File: src/rtl/alu_pkg.sv
// Shared ALU definitions: opcode encodings, default datapath width and a legality helper.
// Latency: n/a (package only).
// Backpressure: n/a (package only).
package alu_pkg;

    localparam int ALU_WIDTH = 32;

    localparam logic [2:0] ALU_AND = 3'b000;
    localparam logic [2:0] ALU_OR  = 3'b001;
    localparam logic [2:0] ALU_ADD = 3'b010;
    localparam logic [2:0] ALU_SUB = 3'b110;

    // True for the four opcodes the ALU core implements; everything else is flagged illegal.
    function automatic logic alu_op_legal(input logic [2:0] op);
        return (op == ALU_AND) || (op == ALU_OR) || (op == ALU_ADD) || (op == ALU_SUB);
    endfunction

endpackage

File: src/rtl/alu_issue_stage_if.sv
// Request/response bundle for the ALU issue stage: valid/ready request channel and valid/ready result channel.
// Latency: n/a (wires only).
// Backpressure: in_ready from the stage, out_ready from the consumer.
// Ports: slave = stage view (consumes requests, produces results); master = requester/consumer view.
interface alu_issue_stage_if
    import alu_pkg::*;
#(
    parameter int WIDTH = ALU_WIDTH
);
    logic             in_valid;
    logic             in_ready;
    logic [WIDTH-1:0] in_a;
    logic [WIDTH-1:0] in_b;
    logic [2:0]       in_op;
    logic             out_valid;
    logic             out_ready;
    logic [WIDTH-1:0] out_z;
    logic             out_zero;
    logic             out_illegal;

    modport master (
        output in_valid, in_a, in_b, in_op, out_ready,
        input  in_ready, out_valid, out_z, out_zero, out_illegal
    );

    modport slave (
        input  in_valid, in_a, in_b, in_op, out_ready,
        output in_ready, out_valid, out_z, out_zero, out_illegal
    );
endinterface

File: src/rtl/alu_core.sv
// Combinational ALU: AND/OR/ADD/SUB on two operands, with zero and illegal-opcode flags.
// Latency: 0 cycles (purely combinational).
// Backpressure: none; the caller decides when the result is captured.
// Ports: a, b operands; op opcode; z result (0 for illegal ops); zero = (z == 0); illegal = unknown opcode.
module alu_core
    import alu_pkg::*;
#(
    parameter int WIDTH = ALU_WIDTH
) (
    input  logic [WIDTH-1:0] a,
    input  logic [WIDTH-1:0] b,
    input  logic [2:0]       op,
    output logic [WIDTH-1:0] z,
    output logic             zero,
    output logic             illegal
);

    always_comb begin
        z       = '0;
        illegal = 1'b0;
        case (op)
            ALU_AND: z = a & b;
            ALU_OR:  z = a | b;
            ALU_ADD: z = a + b;
            // Two's-complement subtract, wraps modulo 2^WIDTH.
            ALU_SUB: z = a + ~b + WIDTH'(1);
            default: illegal = 1'b1;
        endcase
        zero = (z == '0);
    end

endmodule

File: src/rtl/alu_issue_stage.sv
// Issue/retire stage: captures ALU results into a 2-entry FIFO and counts retired results (saturating).
// Latency: result visible on out_* one cycle after accept into an empty buffer; 1 result/cycle sustained.
// Backpressure: in_ready = buffer not full, from registered occupancy only (no out_ready -> in_ready path).
// Ports: clk, rst_n (async active-low); bus (slave modport: in_* request, out_* result);
//        clear_count (sync clear, wins over a retire); done_count (saturating retire count).
module alu_issue_stage
    import alu_pkg::*;
#(
    parameter int WIDTH = ALU_WIDTH,
    parameter int CNT_W = 16
) (
    input  logic             clk,
    input  logic             rst_n,
    alu_issue_stage_if.slave bus,
    input  logic             clear_count,
    output logic [CNT_W-1:0] done_count
);

    localparam logic [CNT_W-1:0] CNT_MAX = {CNT_W{1'b1}};

    logic [WIDTH-1:0] core_z;
    logic             core_zero;
    logic             core_illegal;

    // Payload storage, one slot per buffer entry.
    logic [WIDTH-1:0] z_q [2];
    logic [WIDTH-1:0] z_d [2];
    logic [1:0]       zero_q, zero_d;
    logic [1:0]       ill_q, ill_d;

    logic             head_q, head_d;
    logic             tail_q, tail_d;
    logic [1:0]       occ_q, occ_d;
    logic [CNT_W-1:0] cnt_q, cnt_d;

    logic in_fire;
    logic out_fire;

    alu_core #(.WIDTH(WIDTH)) u_core (
        .a       (bus.in_a),
        .b       (bus.in_b),
        .op      (bus.in_op),
        .z       (core_z),
        .zero    (core_zero),
        .illegal (core_illegal)
    );

    assign bus.in_ready    = (occ_q != 2'd2);
    assign bus.out_valid   = (occ_q != 2'd0);
    // Storage is reset, so the head reads 0 while empty after reset.
    assign bus.out_z       = z_q[head_q];
    assign bus.out_zero    = zero_q[head_q];
    assign bus.out_illegal = ill_q[head_q];
    assign done_count      = cnt_q;

    assign in_fire  = bus.in_valid && bus.in_ready;
    assign out_fire = bus.out_valid && bus.out_ready;

    always_comb begin
        z_d    = z_q;
        zero_d = zero_q;
        ill_d  = ill_q;
        head_d = head_q;
        tail_d = tail_q;
        cnt_d  = cnt_q;

        if (in_fire) begin
            z_d[tail_q]    = core_z;
            zero_d[tail_q] = core_zero;
            ill_d[tail_q]  = core_illegal;
            tail_d         = ~tail_q;
        end
        if (out_fire) begin
            head_d = ~head_q;
        end

        // Simultaneous accept and retire leaves occupancy unchanged.
        occ_d = occ_q + {1'b0, in_fire} - {1'b0, out_fire};

        if (clear_count) begin
            cnt_d = '0;
        end else if (out_fire && (cnt_q != CNT_MAX)) begin
            cnt_d = cnt_q + CNT_W'(1);
        end
    end

    always_ff @(posedge clk or negedge rst_n) begin
        if (!rst_n) begin
            z_q[0] <= '0;
            z_q[1] <= '0;
            zero_q <= '0;
            ill_q  <= '0;
            head_q <= 1'b0;
            tail_q <= 1'b0;
            occ_q  <= 2'd0;
            cnt_q  <= '0;
        end else begin
            z_q    <= z_d;
            zero_q <= zero_d;
            ill_q  <= ill_d;
            head_q <= head_d;
            tail_q <= tail_d;
            occ_q  <= occ_d;
            cnt_q  <= cnt_d;
        end
    end

endmodule

File: src/flat_wrapper.sv
// flat-port wrapper written by rule: the top's interface ports become plain ports
module alu_issue_stage_flat import alu_pkg::*;
#(
    parameter int WIDTH = ALU_WIDTH,
    parameter int CNT_W = 16
)
  (clk, rst_n, clear_count, done_count, bus_in_valid, bus_in_a, bus_in_b, bus_in_op, bus_out_ready, bus_in_ready, bus_out_valid, bus_out_z, bus_out_zero, bus_out_illegal);
  alu_issue_stage_if #(.WIDTH(WIDTH)) bus_i ();
  input  logic clk;
  input  logic rst_n;
  input  logic clear_count;
  output logic [CNT_W-1:0] done_count;
  input wire logic [$bits(bus_i.in_valid)-1:0] bus_in_valid;
  input wire logic [$bits(bus_i.in_a)-1:0] bus_in_a;
  input wire logic [$bits(bus_i.in_b)-1:0] bus_in_b;
  input wire logic [$bits(bus_i.in_op)-1:0] bus_in_op;
  input wire logic [$bits(bus_i.out_ready)-1:0] bus_out_ready;
  output wire logic [$bits(bus_i.in_ready)-1:0] bus_in_ready;
  output wire logic [$bits(bus_i.out_valid)-1:0] bus_out_valid;
  output wire logic [$bits(bus_i.out_z)-1:0] bus_out_z;
  output wire logic [$bits(bus_i.out_zero)-1:0] bus_out_zero;
  output wire logic [$bits(bus_i.out_illegal)-1:0] bus_out_illegal;
  assign bus_i.in_valid = bus_in_valid;
  assign bus_i.in_a = bus_in_a;
  assign bus_i.in_b = bus_in_b;
  assign bus_i.in_op = bus_in_op;
  assign bus_i.out_ready = bus_out_ready;
  assign bus_in_ready = bus_i.in_ready;
  assign bus_out_valid = bus_i.out_valid;
  assign bus_out_z = bus_i.out_z;
  assign bus_out_zero = bus_i.out_zero;
  assign bus_out_illegal = bus_i.out_illegal;
  alu_issue_stage #(.WIDTH(WIDTH), .CNT_W(CNT_W)) u_core (.clk(clk), .rst_n(rst_n), .bus(bus_i), .clear_count(clear_count), .done_count(done_count));
endmodule
File: config.mk
export PLATFORM = ihp-sg13g2
export DESIGN_NAME = alu_issue_stage_flat
export DESIGN_NICKNAME = d
export VERILOG_FILES = /design/src/rtl/alu_pkg.sv /design/src/rtl/alu_issue_stage_if.sv /design/src/rtl/alu_core.sv /design/src/rtl/alu_issue_stage.sv /design/src/flat_wrapper.sv
export SDC_FILE = /design/constraint.sdc
export NUM_CORES = 1
export LEC_CHECK = 0
export BUFFER_PORTS_ARGS = -buffer_cell sg13g2_buf_2
export CORE_ASPECT_RATIO = 0.8
export CORE_MARGIN = 25
export CORE_UTILIZATION = 55
export DETAILED_ROUTE_END_ITERATION = 8
export HOLD_SLACK_MARGIN = 0.03
export PLACE_DENSITY = 0.76
export SETUP_SLACK_MARGIN = 0.5
export SLEW_MARGIN = 20
export SYNTH_ARGS = -nofsm -noshare
export SYNTH_HDL_FRONTEND = slang
export SYNTH_SLANG_ARGS = --single-unit
File: constraint.sdc
create_clock -name clk -period 3.4 [get_ports clk]
set_input_delay 0.51 -clock clk [delete_from_list [all_inputs] [get_ports clk]]
set_output_delay 0.51 -clock clk [all_outputs]
set_load 0.01 [all_outputs]
Yosys cells after proc, flatten, opt, wreduce, memory -nomap -nowiden
Cells that the tools add are included.
{"block": "word_totals", "output_inout_bits": 52, "ff_bits": 88, "elab_cells": 60}
{"block": "op_classes", "muxes": 18, "n_addsub": 6, "n_reduce_logical": 10, "n_bitwise": 7, "n_lt_le_gt_ge": 6, "n_eq_ne": 5}
{"op": "$mux W32", "n": 4}
{"op": "$pmux W32 S4", "n": 1}
{"op": "$add A32 B32 Y32", "n": 2}
{"op": "$bwmux W64", "n": 1}
{"op": "$add A32 B1 Y32 const B", "n": 1}
{"op": "$and A32 B32 Y32", "n": 1}
{"op": "$demux W32 S1", "n": 1}
{"op": "$logic_not A32 Y1", "n": 1}
{"op": "$mux W16", "n": 2}
{"op": "$not A32 Y32", "n": 1}
{"op": "$or A32 B32 Y32", "n": 1}
{"op": "$add A16 B1 Y16 const B", "n": 1}
{"op": "$ne A16 B16 Y1 const B", "n": 1}
{"op": "$mux W1", "n": 6}
{"op": "$logic_and A1 B1 Y1", "n": 5}
{"op": "$bwmux W2", "n": 2}
{"op": "$ge A2 B2 Y1 const B", "n": 2}
{"op": "$lt A1 B2 Y1 const B", "n": 2}
{"op": "$not A1 Y2", "n": 2}
{"op": "$reduce_bool A2 Y1", "n": 2}
{"op": "$reduce_or A4 Y1", "n": 1}
{"op": "$eq A3 B1 Y1 const B", "n": 1}
{"op": "$eq A3 B2 Y1 const B", "n": 1}
{"op": "$eq A3 B3 Y1 const B", "n": 1}
{"op": "8 further kinds", "n": 9}

Depth between registers and ports, before layout
Gate-level depths: netlist of the first run.
{"block": "depth", "depth_word": 6, "ltp_mapped": 16, "mapped_depth_nobuf": 12}

Hierarchy
Synthesis of the first run repeated with hierarchy kept, for this count alone.
{"block": "hier_totals", "cells_unflattened": 1180, "area_unflattened_um2": 15531.8}
{"module": "alu_core", "cells_each": 881, "seq_area_each_um2": 0.0, "n_inst": 1, "area_per_inst_um2": 8341.3}
{"module": "alu_issue_stage", "cells_each": 299, "seq_area_each_um2": 4311.0, "n_inst": 1, "area_per_inst_um2": 7190.5}

Least setup slack after synthesis of the first run
No wires, ideal clock.
{"block": "synth_timing", "path_kind": "input to register", "startpoint": "in bus_in_b[3]", "endpoint": "reg u_core.zero_q[1]", "slack_ns": 0.814, "setup_ns": 0.131, "required_ns": 3.269, "arrival_ns": 2.455, "cell_stages": 14, "n_path_buf": 2, "path_cell_list": "buf_2 -> nor2_1 -> or4_1 -> a221oi_1 -> buf_2 -> o21ai_1 -> and4_1 -> nor3_1 -> mux2_1 -> a221oi_1 -> and4_1 -> and4_1 -> nand4_1 -> o21ai_1"}
{"block": "synth_via", "elab_chain_cells": 6, "elab_cells_between_ends": 9}
{"element": "from (decl)", "line_no": "flat_wrapper.sv:15", "rtl": "input wire logic [$bits(bus_i.in_b)-1:0] bus_in_b;"}
{"element": "$not A32 Y32", "line_no": "alu_core.sv:26", "rtl": "ALU_SUB: z = a + ~b + WIDTH'(1);"}
{"element": "$add A32 B32 Y32", "line_no": "alu_core.sv:26"}
{"element": "$add A32 B1 Y32", "line_no": "alu_core.sv:26"}
{"element": "$pmux W32 S4 *", "line_no": "alu_core.sv:21", "rtl": "case (op)"}
{"element": "$logic_not A32 Y1 *", "line_no": "alu_core.sv:29", "rtl": "zero = (z == '0);"}
{"element": "$bwmux W2 *", "line_no": "alu_issue_stage.sv:69", "rtl": "zero_d[tail_q] = core_zero;"}
{"element": "to (signal assigned)", "line_no": "alu_issue_stage.sv:99", "rtl": "zero_q <= zero_d;"}
{"element": "to (decl)", "line_no": "alu_issue_stage.sv:28", "rtl": "logic [1:0] zero_q, zero_d;"}
Every way passes the cells marked *; elsewhere a longest branch is shown, timed or not.
A chain may end at the register's enable or synchronous reset.

Worst setup path after layout of the first run
{"block": "layout_timing", "startpoint": "in bus_in_a[8]", "endpoint": "reg u_core.zero_q[0]"}
{"block": "layout_via", "elab_chain_cells": 5, "elab_cells_between_ends": 8}
{"element": "from (decl)", "line_no": "flat_wrapper.sv:14", "rtl": "input wire logic [$bits(bus_i.in_a)-1:0] bus_in_a;"}
{"element": "$add A32 B32 Y32", "line_no": "alu_core.sv:26"}
{"element": "$add A32 B1 Y32", "line_no": "alu_core.sv:26"}
{"element": "$pmux W32 S4 *", "line_no": "alu_core.sv:21"}
{"element": "$logic_not A32 Y1 *", "line_no": "alu_core.sv:29"}
{"element": "$bwmux W2 *", "line_no": "alu_issue_stage.sv:69"}
Marks and branches as above.

==> impl_results.md, run 1 <==
- Setup crit end kind: flip-flop
- Tot Pwr: ~4.7 mW
- Vias in the first global route: 10300
- Die Footprint: between 50000 and 60000 um2
- Fill cells: 1710
- Sequential area share after synthesis: about a quarter
- Nets: about 1600
- CP arrival: slightly below 3 ns
- Hold Crit Class: reg -> reg
- Setup tns final: 0 ns
- GRT overflow: 0
- Setup violation total in the final timing report: 0
- Maximum vdd drop: just over 6 mV
- Clk buf depth: 2
- Initial DRC Count: 807
- Worst skew pair latency: approximately 0.29 ns
- Post-Syn Area: between 15000 and 20000 um2
- Max Clk Rate: roughly 360 MHz
- Final period util: just over 80%
- CP Class: in -> reg
- Die width: between 200 and 250 um
- Core Rows: slightly above 40
- Mapped Nets: 1473
- Maximum net fanout on the critical path: 8
- Routed vias: 10700
- Routed len/inst: 28.4 um
- Slew Limit Fails: 0
- Max-fanout violation count: 1
- Area growth syn-to-layout: 10.9%
- Tmin final: 2.80 ns
- Top Ports: around 120
- Via-per-instance ratio: between 6 and 7
- Tapcell count: 0
- Largest net degree at the start of global routing: 17
- Share of cells above drive strength 1: approximately a tenth
- Main flop type after synthesis: dfrbpq_1
- Total Routing Usage GR: between 10 and 15%
- Post-synthesis sequential element count: a little under 90
- Routed Wire Length: 44.7 mm
- RSZ-0062 raised after global routing: no
- Drt pass-1 iters: 5
- Startpoint types: input port
- Initial antenna violation count: 0
- Htree depth: 4
- Max Cap Viol: 0
- Max Clock Skew: around 0.0056 ns
- Core box area: between 30000 and 40000 um2
- CTS buffer count: 17
- Ys Warns: 1
- Starting Density: approximately 56%
- Core Util, Final: 62.6%
- TritonCTS clock tree: done
- Detailed Place HPWL: ~37 mm
- Buffers on Ports: between 100 and 150
- Mapped Cells: around 1400
- Synth unique cells: 36
- Syn Area/Cell: 12.3 um2
- Final GP Congestion: approximately 0.57
- Fin. Hold Viols: 0
- CTS root buffer: buf_8
- Failing checks: max-fanout violations
- Required time worst endpoint: 3.55 ns
- Commonest non-fill, non-tap cell in the layout: o21ai_1
- Status: finished with violations
- Sink Count: 88
- Worst hold margin: between 0.2 and 0.3 ns
- Commonest cells after routing, fill and taps aside: o21ai_1, nand2_1, buf_1
- Static Leak: 809 nW
- Die Span Y: roughly 210 um
- Slew headroom: around 83%
- Worst Tran Pin Value: around 0.42 ns
- Final ANT Viol Nets: 0
- Clock transition at the registers of the reported paths: about 0.03 ns
- Global-route wire length before repair: roughly 68 mm
- Power per cell area: 243 nW/um2
- DRC Markers: 0
- ANT cells: 0
==> registers in the layout (all words and copies together), names as in the netlist <==
register	count
u_core.head_q	1
u_core.ill_q	2
u_core.occ_q	2
u_core.tail_q	1
u_core.z_q	64
u_core.done_count	16
u_core.zero_q	2
==> cells by family (layout without fill, tap and decap cells) <==
group	after synthesis	in the layout	share of synthesized area, %
simple gates	592	592	30.7
xor+xnor	65	65	5.46
flops	88	88	24.9
mux	54	54	5.67
buf+inv	191	365	9.11
compound gates	411	411	24.1
==> worst paths after layout <==
kind | from | endpoint | slack [ns] | depth (start not counted)
min in group asynchronous | rst_n | u_core.done_count[9] | 0.43 | 1
max | bus_in_a[8] | u_core.zero_q[0] | 0.60 | 19
max in group asynchronous | rst_n | u_core.z_q[32] | 2.19 | 4
min reg2reg | u_core.z_q[9] | u_core.z_q[9] | 0.28 | 2
max reg2reg | u_core.done_count[1] | u_core.done_count[11] | 1.61 | 10
min | u_core.z_q[9] | u_core.z_q[9] | 0.28 | 2
==> per-layer routing <==
metal	part of all wire (%)	routed length, um	global-route usage, %	vias up
Metal5	0.30	133	0.0799	-
Metal1	-	-	-	5345
Metal2	46	20500	25.4	4899
Metal4	5.0	2260	0.0685	12
Metal3	49	21800	19.4	411
==> report_power, final <==
part	switching, mW	internal (mW)
logic	0.868	0.674
registers	0.146	1.95
clock network	0.311	0.710
total	1.33	3.33
==> critical path, stage by stage <==
cell and delay, ns:
buf_2 0.07, buf_1 0.13, a21o_1 0.14, a221oi_1 0.14, buf_2 0.12, buf_1 0.07, o21ai_1 0.08, o21ai_1 0.21
nand3_1 0.19, buf_2 0.14, buf_1 0.08, o21ai_1 0.08, o21ai_1 0.09, nor4_2 0.17, nand4_1 0.20, nor4_2 0.17
nand4_1 0.13, buf_2 0.12, o21ai_1 0.10
==> Yosys cell counts, types with 33 or more instances <==
cell | number | area share [%]
dfrbpq_1 | 88 | 25
a21o_1 | 36 | 2.6
nor2_1 | 104 | 4.4
o21ai_1 | 215 | 11
mux2_1 | 54 | 5.7
buf_2 | 34 | 1.8
buf_1 | 85 | 3.6
xor2_1 | 33 | 2.8
inv_1 | 52 | 1.6
a21oi_1 | 87 | 4.6
a221oi_1 | 48 | 4.0
nand2b_1 | 35 | 1.8
nand2_1 | 155 | 6.5
nor3_1 | 45 | 2.4
nand3_1 | 54 | 2.8
==> cell type report <==
type	instances	area [um2]	area share [%]
repair buffers	288	2340	12.2
inverters	52	283	1.48
clock inverters	8	43.5	0.227
clock buffers	17	749	3.91
flip-flops and latches	88	4310	22.5
multi-input cells	1122	11400	59.7
==> timing repair <==
item                                    CTS  global route
endpoints found under the setup margin    2             2
setup buffers                             2            27
resized for setup                         0             6
hold buffers                              0             0
pin swaps                                 2            23
==> per-stage QoR <==
| step | std cells | instance area [um2] | setup slack [ns] |
|---|---|---|---|
| finish | 1575 | 19200 | 0.604 |
| global route | 1575 | 19200 | 0.480 |
| CTS | 1548 | 18900 | 0.507 |
| detailed placement | 1521 | 18100 | 0.183 |
| global placement | 1521 | 18100 | 0.321 |
| floorplan | 1401 | 17300 | 0.814 |
No activity file was read; power rests on OpenSTA's default activity.
==> inputs of run 2 (changes only) <==
--- a/config.mk
+++ b/config.mk
@@ -11,7 +11,7 @@
 export CORE_UTILIZATION = 55
 export DETAILED_ROUTE_END_ITERATION = 8
 export HOLD_SLACK_MARGIN = 0.03
-export PLACE_DENSITY = 0.76
+export PLACE_DENSITY = 0.79
 export SETUP_SLACK_MARGIN = 0.5
 export SLEW_MARGIN = 20
 export SYNTH_ARGS = -nofsm -noshare
==> constraint.sdc (replaced) <==
create_clock -name clk -period 2.57 [get_ports clk]
set_input_delay 0.3855 -clock clk [delete_from_list [all_inputs] [get_ports clk]]
set_output_delay 0.3855 -clock clk [all_outputs]
set_load 0.01 [all_outputs]
==> impl_results.md, run 2 (synthesis gave the netlist of run 1 again) <==
- Maximum net fanout on the critical path: 5
- Max Clock Skew: 0.00357 ns
- Tapcell count: 0
- Buffers on Ports: 123
- Fin. Hold Viols: 0
- Maximum vdd drop: 13.5 mV
- Starting Density: between 50% and 60%
- Vias in the first global route: roughly 11000
- Slew headroom: between 80 and 90%
- CP Class: in -> reg
- Core box area: a little over 30000 um2
- Routed vias: roughly 12000
- Die width: ~250 um
- Clock transition at the registers of the reported paths: approximately 0.03 ns
- Detailed Place HPWL: 37.7 mm
- DRC Markers: 0
- Die Footprint: just over 50000 um2
- Nets: between 1500 and 2000
- Setup violation total in the final timing report: 0
- Drt pass-1 iters: 5
- GRT overflow: 0
- Startpoint types: input port
- R2R setup slack: 0.83 ns
- Fill cells: 1474
- Hold Path Sink: u_core.done_count[0]
- CTS root buffer: buf_8
- Hold Crit Class: in -> reg
- Static Leak: 715 nW
- Global-route wire length before repair: between 70 and 80 mm
- Worst r2r dst: u_core.done_count[11]
- Largest register FFs: 64
- Final GP Congestion: roughly 0.58
- Area growth syn-to-layout: 25.5%
- Total Routing Usage GR: around an eighth
- Tmin final: between 2 and 2.5 ns
- Routed len/inst: 27.5 um
- Power per cell area: 295 nW/um2
- Place WS: -0.0655 ns
- Routed Wire Length: between 40 and 50 mm
- Status: finished with violations
- Worst hold margin: between 0.2 and 0.25 ns
- Sink Count: a little under 90
- Initial DRC Count: 1170
- Setup ws final: around 0.12 ns
- Required time worst endpoint: 2.73 ns
- ANT cells: 0
- Hold path depth: 2
- Slew Limit Fails: 0
- Via-per-instance ratio: just under 7
- Worst skew pair latency: 0.29 ns
- FF-to-FF Start: u_core.done_count[1]
- Largest net degree at the start of global routing: 17
- Worst Tran Pin Value: 0.355 ns
- Htree depth: 4
- Commonest cells after routing, fill and taps aside: buf_1, o21ai_1, buf_2
- Max-fanout violation count: 1
- CP arrival: between 2 and 3 ns
- Clk buf depth: 2
- TritonCTS clock tree: done
- Max Cap Viol: 0
- Setup crit end kind: flip-flop
- CP Launch Point: bus_in_b[1]
- Max Clk Rate: 409 MHz
- Share of cells above drive strength 1: between 10 and 15%
- Final period util: 95.2%
- R2R cell count: 10
- CTS buffer count: 17
- Commonest non-fill, non-tap cell in the layout: buf_1
- Core Util, Final: between 70 and 80%
- Initial antenna violation count: 0
- Die Span Y: approximately 210 um
- Final ANT Viol Nets: 0
- Hold path start: clear_count
- # hold bufs at CTS: 0
- Core Rows: just over 40
- Failing checks: max-fanout violations
- Most flops, register: u_core.z_q
- RSZ-0062 raised after global routing: yes
- Top Ports: between 100 and 150
run 2: what timing repair did:
action | CTS | global route
setup buffers | 71 | 29
endpoints found under the hold margin | 0 | 0
gates resized for setup | 61 | 47
endpoints found under the setup margin | 14 | 30
pin swaps | 69 | 56
run 2: area by class of cell:
class	instances	area, um2	area share [%]
clock buffer	17	749	3.45
inverter	52	288	1.33
multi-input combinational	1122	11600	53.4
sequential	88	4310	19.9
timing repair buffer	516	4720	21.8
clock inverter	8	43.5	0.201
run 2: worst max path at each step:
stage | end | cells past startpoint
after floorplan | u_core.zero_q[0] | 16
after global placement | u_core.zero_q[1] | 16
after detailed placement | u_core.zero_q[1] | 16
after CTS | u_core.zero_q[1] | 16
after global routing | u_core.zero_q[1] | 16
final | u_core.z_q[26] | 23
run 2: worst max-delay path, stage by stage:
cell and delay (ns):
buf_16 0.05, a22oi_1 0.08, or4_1 0.23, a221oi_1 0.19, buf_2 0.15, o21ai_1 0.11, buf_8 0.11, and4_1 0.09
buf_1 0.07, buf_2 0.07, nor2_2 0.06, buf_1 0.08, nand4_1 0.16, buf_1 0.11, buf_1 0.07, buf_1 0.07
buf_1 0.06, buf_1 0.06, buf_1 0.06, buf_1 0.06, buf_1 0.07, and4_1 0.10, o21ai_1 0.09
run 2: through the flow:
step	instance area (um2)	TNS [ns]	power, mW	instances
floorplan	17400	0	4.06	1401
global placement	19400	-0.0643	4.79	1678
detailed placement	19400	-0.129	4.86	1678
CTS	21200	0	6.34	1774
global route	21700	0	6.70	1803
finish	21700	0	6.41	1803
run 2: power by group:
part | internal [mW] | switching [mW] | total (mW)
clock network | 0.940 | 0.419 | 1.36
logic | 1.04 | 1.23 | 2.27
registers | 2.58 | 0.197 | 2.77
total | 4.56 | 1.85 | 6.41
run 2: metal layers:
metal	global-route usage, %	vias to the layer above	routed length, um
Metal1	-	5808	-
Metal5	0.0732	-	243
Metal3	19.3	762	22100
Metal4	0.830	30	4760
Metal2	29.0	5608	22500
==> inputs of run 3 (changes only) <==
--- a/config.mk
+++ b/config.mk
@@ -12,6 +12,7 @@
 export DETAILED_ROUTE_END_ITERATION = 8
 export HOLD_SLACK_MARGIN = 0.03
 export PLACE_DENSITY = 0.79
+export RECOVER_POWER = 25
 export SETUP_SLACK_MARGIN = 0.5
 export SLEW_MARGIN = 20
 export SYNTH_ARGS = -nofsm -noshare
==> impl_results.md, run 3 (synthesis gave the netlist of run 1 again) <==
- Status: finished with violations
- Failing checks: max-fanout violations
- Hold Crit Class: in -> reg
- Max Clk Rate: between 400 and 500 MHz
- Placed cell areas: approximately 20000 um2
- Vias in the first global route: ~11000
- Total Routing Usage GR: approximately 12%
- FF-to-FF Start: u_core.done_count[1]
- Largest net degree at the start of global routing: 17
- Die width: around 250 um
- Maximum net fanout on the critical path: 5
- Routed len/inst: between 20 and 30 um
- Via-per-instance ratio: just under 7
- Maximum vdd drop: approximately 14 mV
- CTS buffer count: 17
- GRT overflow: 0
- Clock transition at the registers of the reported paths: 0.03 ns
- RSZ-0062 raised after global routing: yes
- Final GP Congestion: ~0.58
- Power per cell area: between 200 and 300 nW/um2
- Starting Density: 56.4%
- Startpoint types: input port
- Commonest non-fill, non-tap cell in the layout: buf_1
- ANT cells: 0
- Tapcell count: 0
- Buffers on Ports: 123
- Commonest cells after routing, fill and taps aside: buf_1, o21ai_1, buf_2
- Initial DRC Count: around 1200
- CP Class: in -> reg
- Worst Tran Pin Value: between 0.3 and 0.4 ns
- # hold bufs at CTS: 0
- Nets: between 1500 and 2000
- Max Cap Viol: 0
- Clk buf depth: 2
- Setup crit end kind: flip-flop
- Final ANT Viol Nets: 0
- Slew Limit Fails: 0
- Setup violation total in the final timing report: 0
- Routed vias: 12200
- Static Leak: a little over 700 nW
- Max Clock Skew: ~0.0036 ns
- Share of cells above drive strength 1: between 10% and 20%
- CP arrival: 2.61 ns
- Initial antenna violation count: 0
- Area growth syn-to-layout: 25.5%
- Place WS: -0.0655 ns
- Fill cells: 1475
- Most flops, register: u_core.z_q
- Slew headroom: roughly 86%
- TritonCTS clock tree: done
- Core box area: 30600 um2
- Tmin final: ~2.4 ns
- Hold path start: clear_count
- DRC Markers: 0
- Finished Cell Area: ~22000 um2
- Required time worst endpoint: between 2 and 3 ns
- Sink Count: ~90
- Die Span Y: 209 um
- Detailed Place HPWL: between 30 and 40 mm
- Die Footprint: between 50000 and 60000 um2
- Core Rows: 41
- Drt pass-1 iters: 5
- Setup ws final: about 0.13 ns
- Max-fanout violation count: 1
- Worst skew pair latency: slightly below 0.3 ns
- CTS root buffer: buf_8
- Htree depth: 4
- Fin. Hold Viols: 0
- Top Ports: approximately 120
- Final period util: a little over nine tenths
- Largest register FFs: 64
- Global-route wire length before repair: 74.1 mm
- CP Launch Point: bus_in_b[1]
- Routed Wire Length: 49.7 mm
==> run 3: cell types whose count changed in the layout (fill, tap and decap cells not counted) <==
cell	before	now
buf_2	154	153
buf_1	323	324
==> run 3: routing by layer <==
metal	wire, um	up-vias	global-route usage [%]	part of all wire [%]
Metal1	-	5807	-	-
Metal2	22500	5607	29.0	45
Metal3	22100	767	19.3	45
Metal4	4770	30	0.830	9.6
Metal5	243	-	0.0732	0.49
==> run 3: final cells by class <==
type,instances,area [um2],area share [%]
multi-input cells,1122,11600,53.4
repair buffers,516,4720,21.8
flip-flops and latches,88,4310,19.9
clock buffers,17,749,3.45
inverters,52,288,1.33
clock inverters,8,43.5,0.201
==> run 3: path summary, 6_finish.rpt <==
check	cells after the start	slack (ns)	to
setup / recovery	23	0.13	u_core.z_q[26]
hold / removal	2	0.25	u_core.done_count[0]
setup reg to reg	10	0.83	u_core.done_count[11]
hold reg to reg	2	0.28	u_core.z_q[9]
max in group asynchronous	4	1.41	u_core.z_q[47]
min in group asynchronous	1	0.38	u_core.z_q[51]
==> run 3: metrics by stage <==
| step | std cells | hold WS [ns] | power [mW] | util, % | TNS (ns) |
|---|---|---|---|---|---|
| CTS | 1774 | 0.230 | 6.34 | 69.0 | 0 |
| global placement | 1678 | 0.271 | 4.79 | 63.4 | -0.0643 |
| floorplan | 1401 | 0.262 | 4.06 | - | 0 |
| global route | 1803 | 0.226 | 6.70 | 70.8 | 0 |
| finish | 1803 | 0.248 | 6.41 | 70.8 | 0 |
| detailed placement | 1678 | 0.276 | 4.86 | 63.4 | -0.129 |
==> run 3: critical path, stage by stage <==
cell,delay [ns]
buf_16,0.05
a22oi_1,0.08
or4_1,0.23
a221oi_1,0.19
buf_2,0.15
o21ai_1,0.11
buf_8,0.11
and4_1,0.09
buf_1,0.07
buf_2,0.07
nor2_2,0.06
buf_1,0.08
nand4_1,0.16
buf_1,0.11
buf_1,0.07
buf_1,0.07
buf_1,0.06
buf_1,0.06
buf_1,0.06
buf_1,0.06
buf_1,0.07
and4_1,0.10
o21ai_1,0.09
==> run 3: what timing repair did <==
item / CTS / global route
pin swaps: 69 / 56
setup buffers: 71 / 29
gates cloned: 0 / 0
hold endpoints to repair: 0 / 0
gates resized for setup: 61 / 47
setup endpoints to repair: 14 / 30
==> run 3: power by group <==
part           total (mW)  switching, mW  internal, mW
clock                1.36          0.419         0.940
sequential           2.78          0.198          2.58
combinational        2.27           1.23          1.04
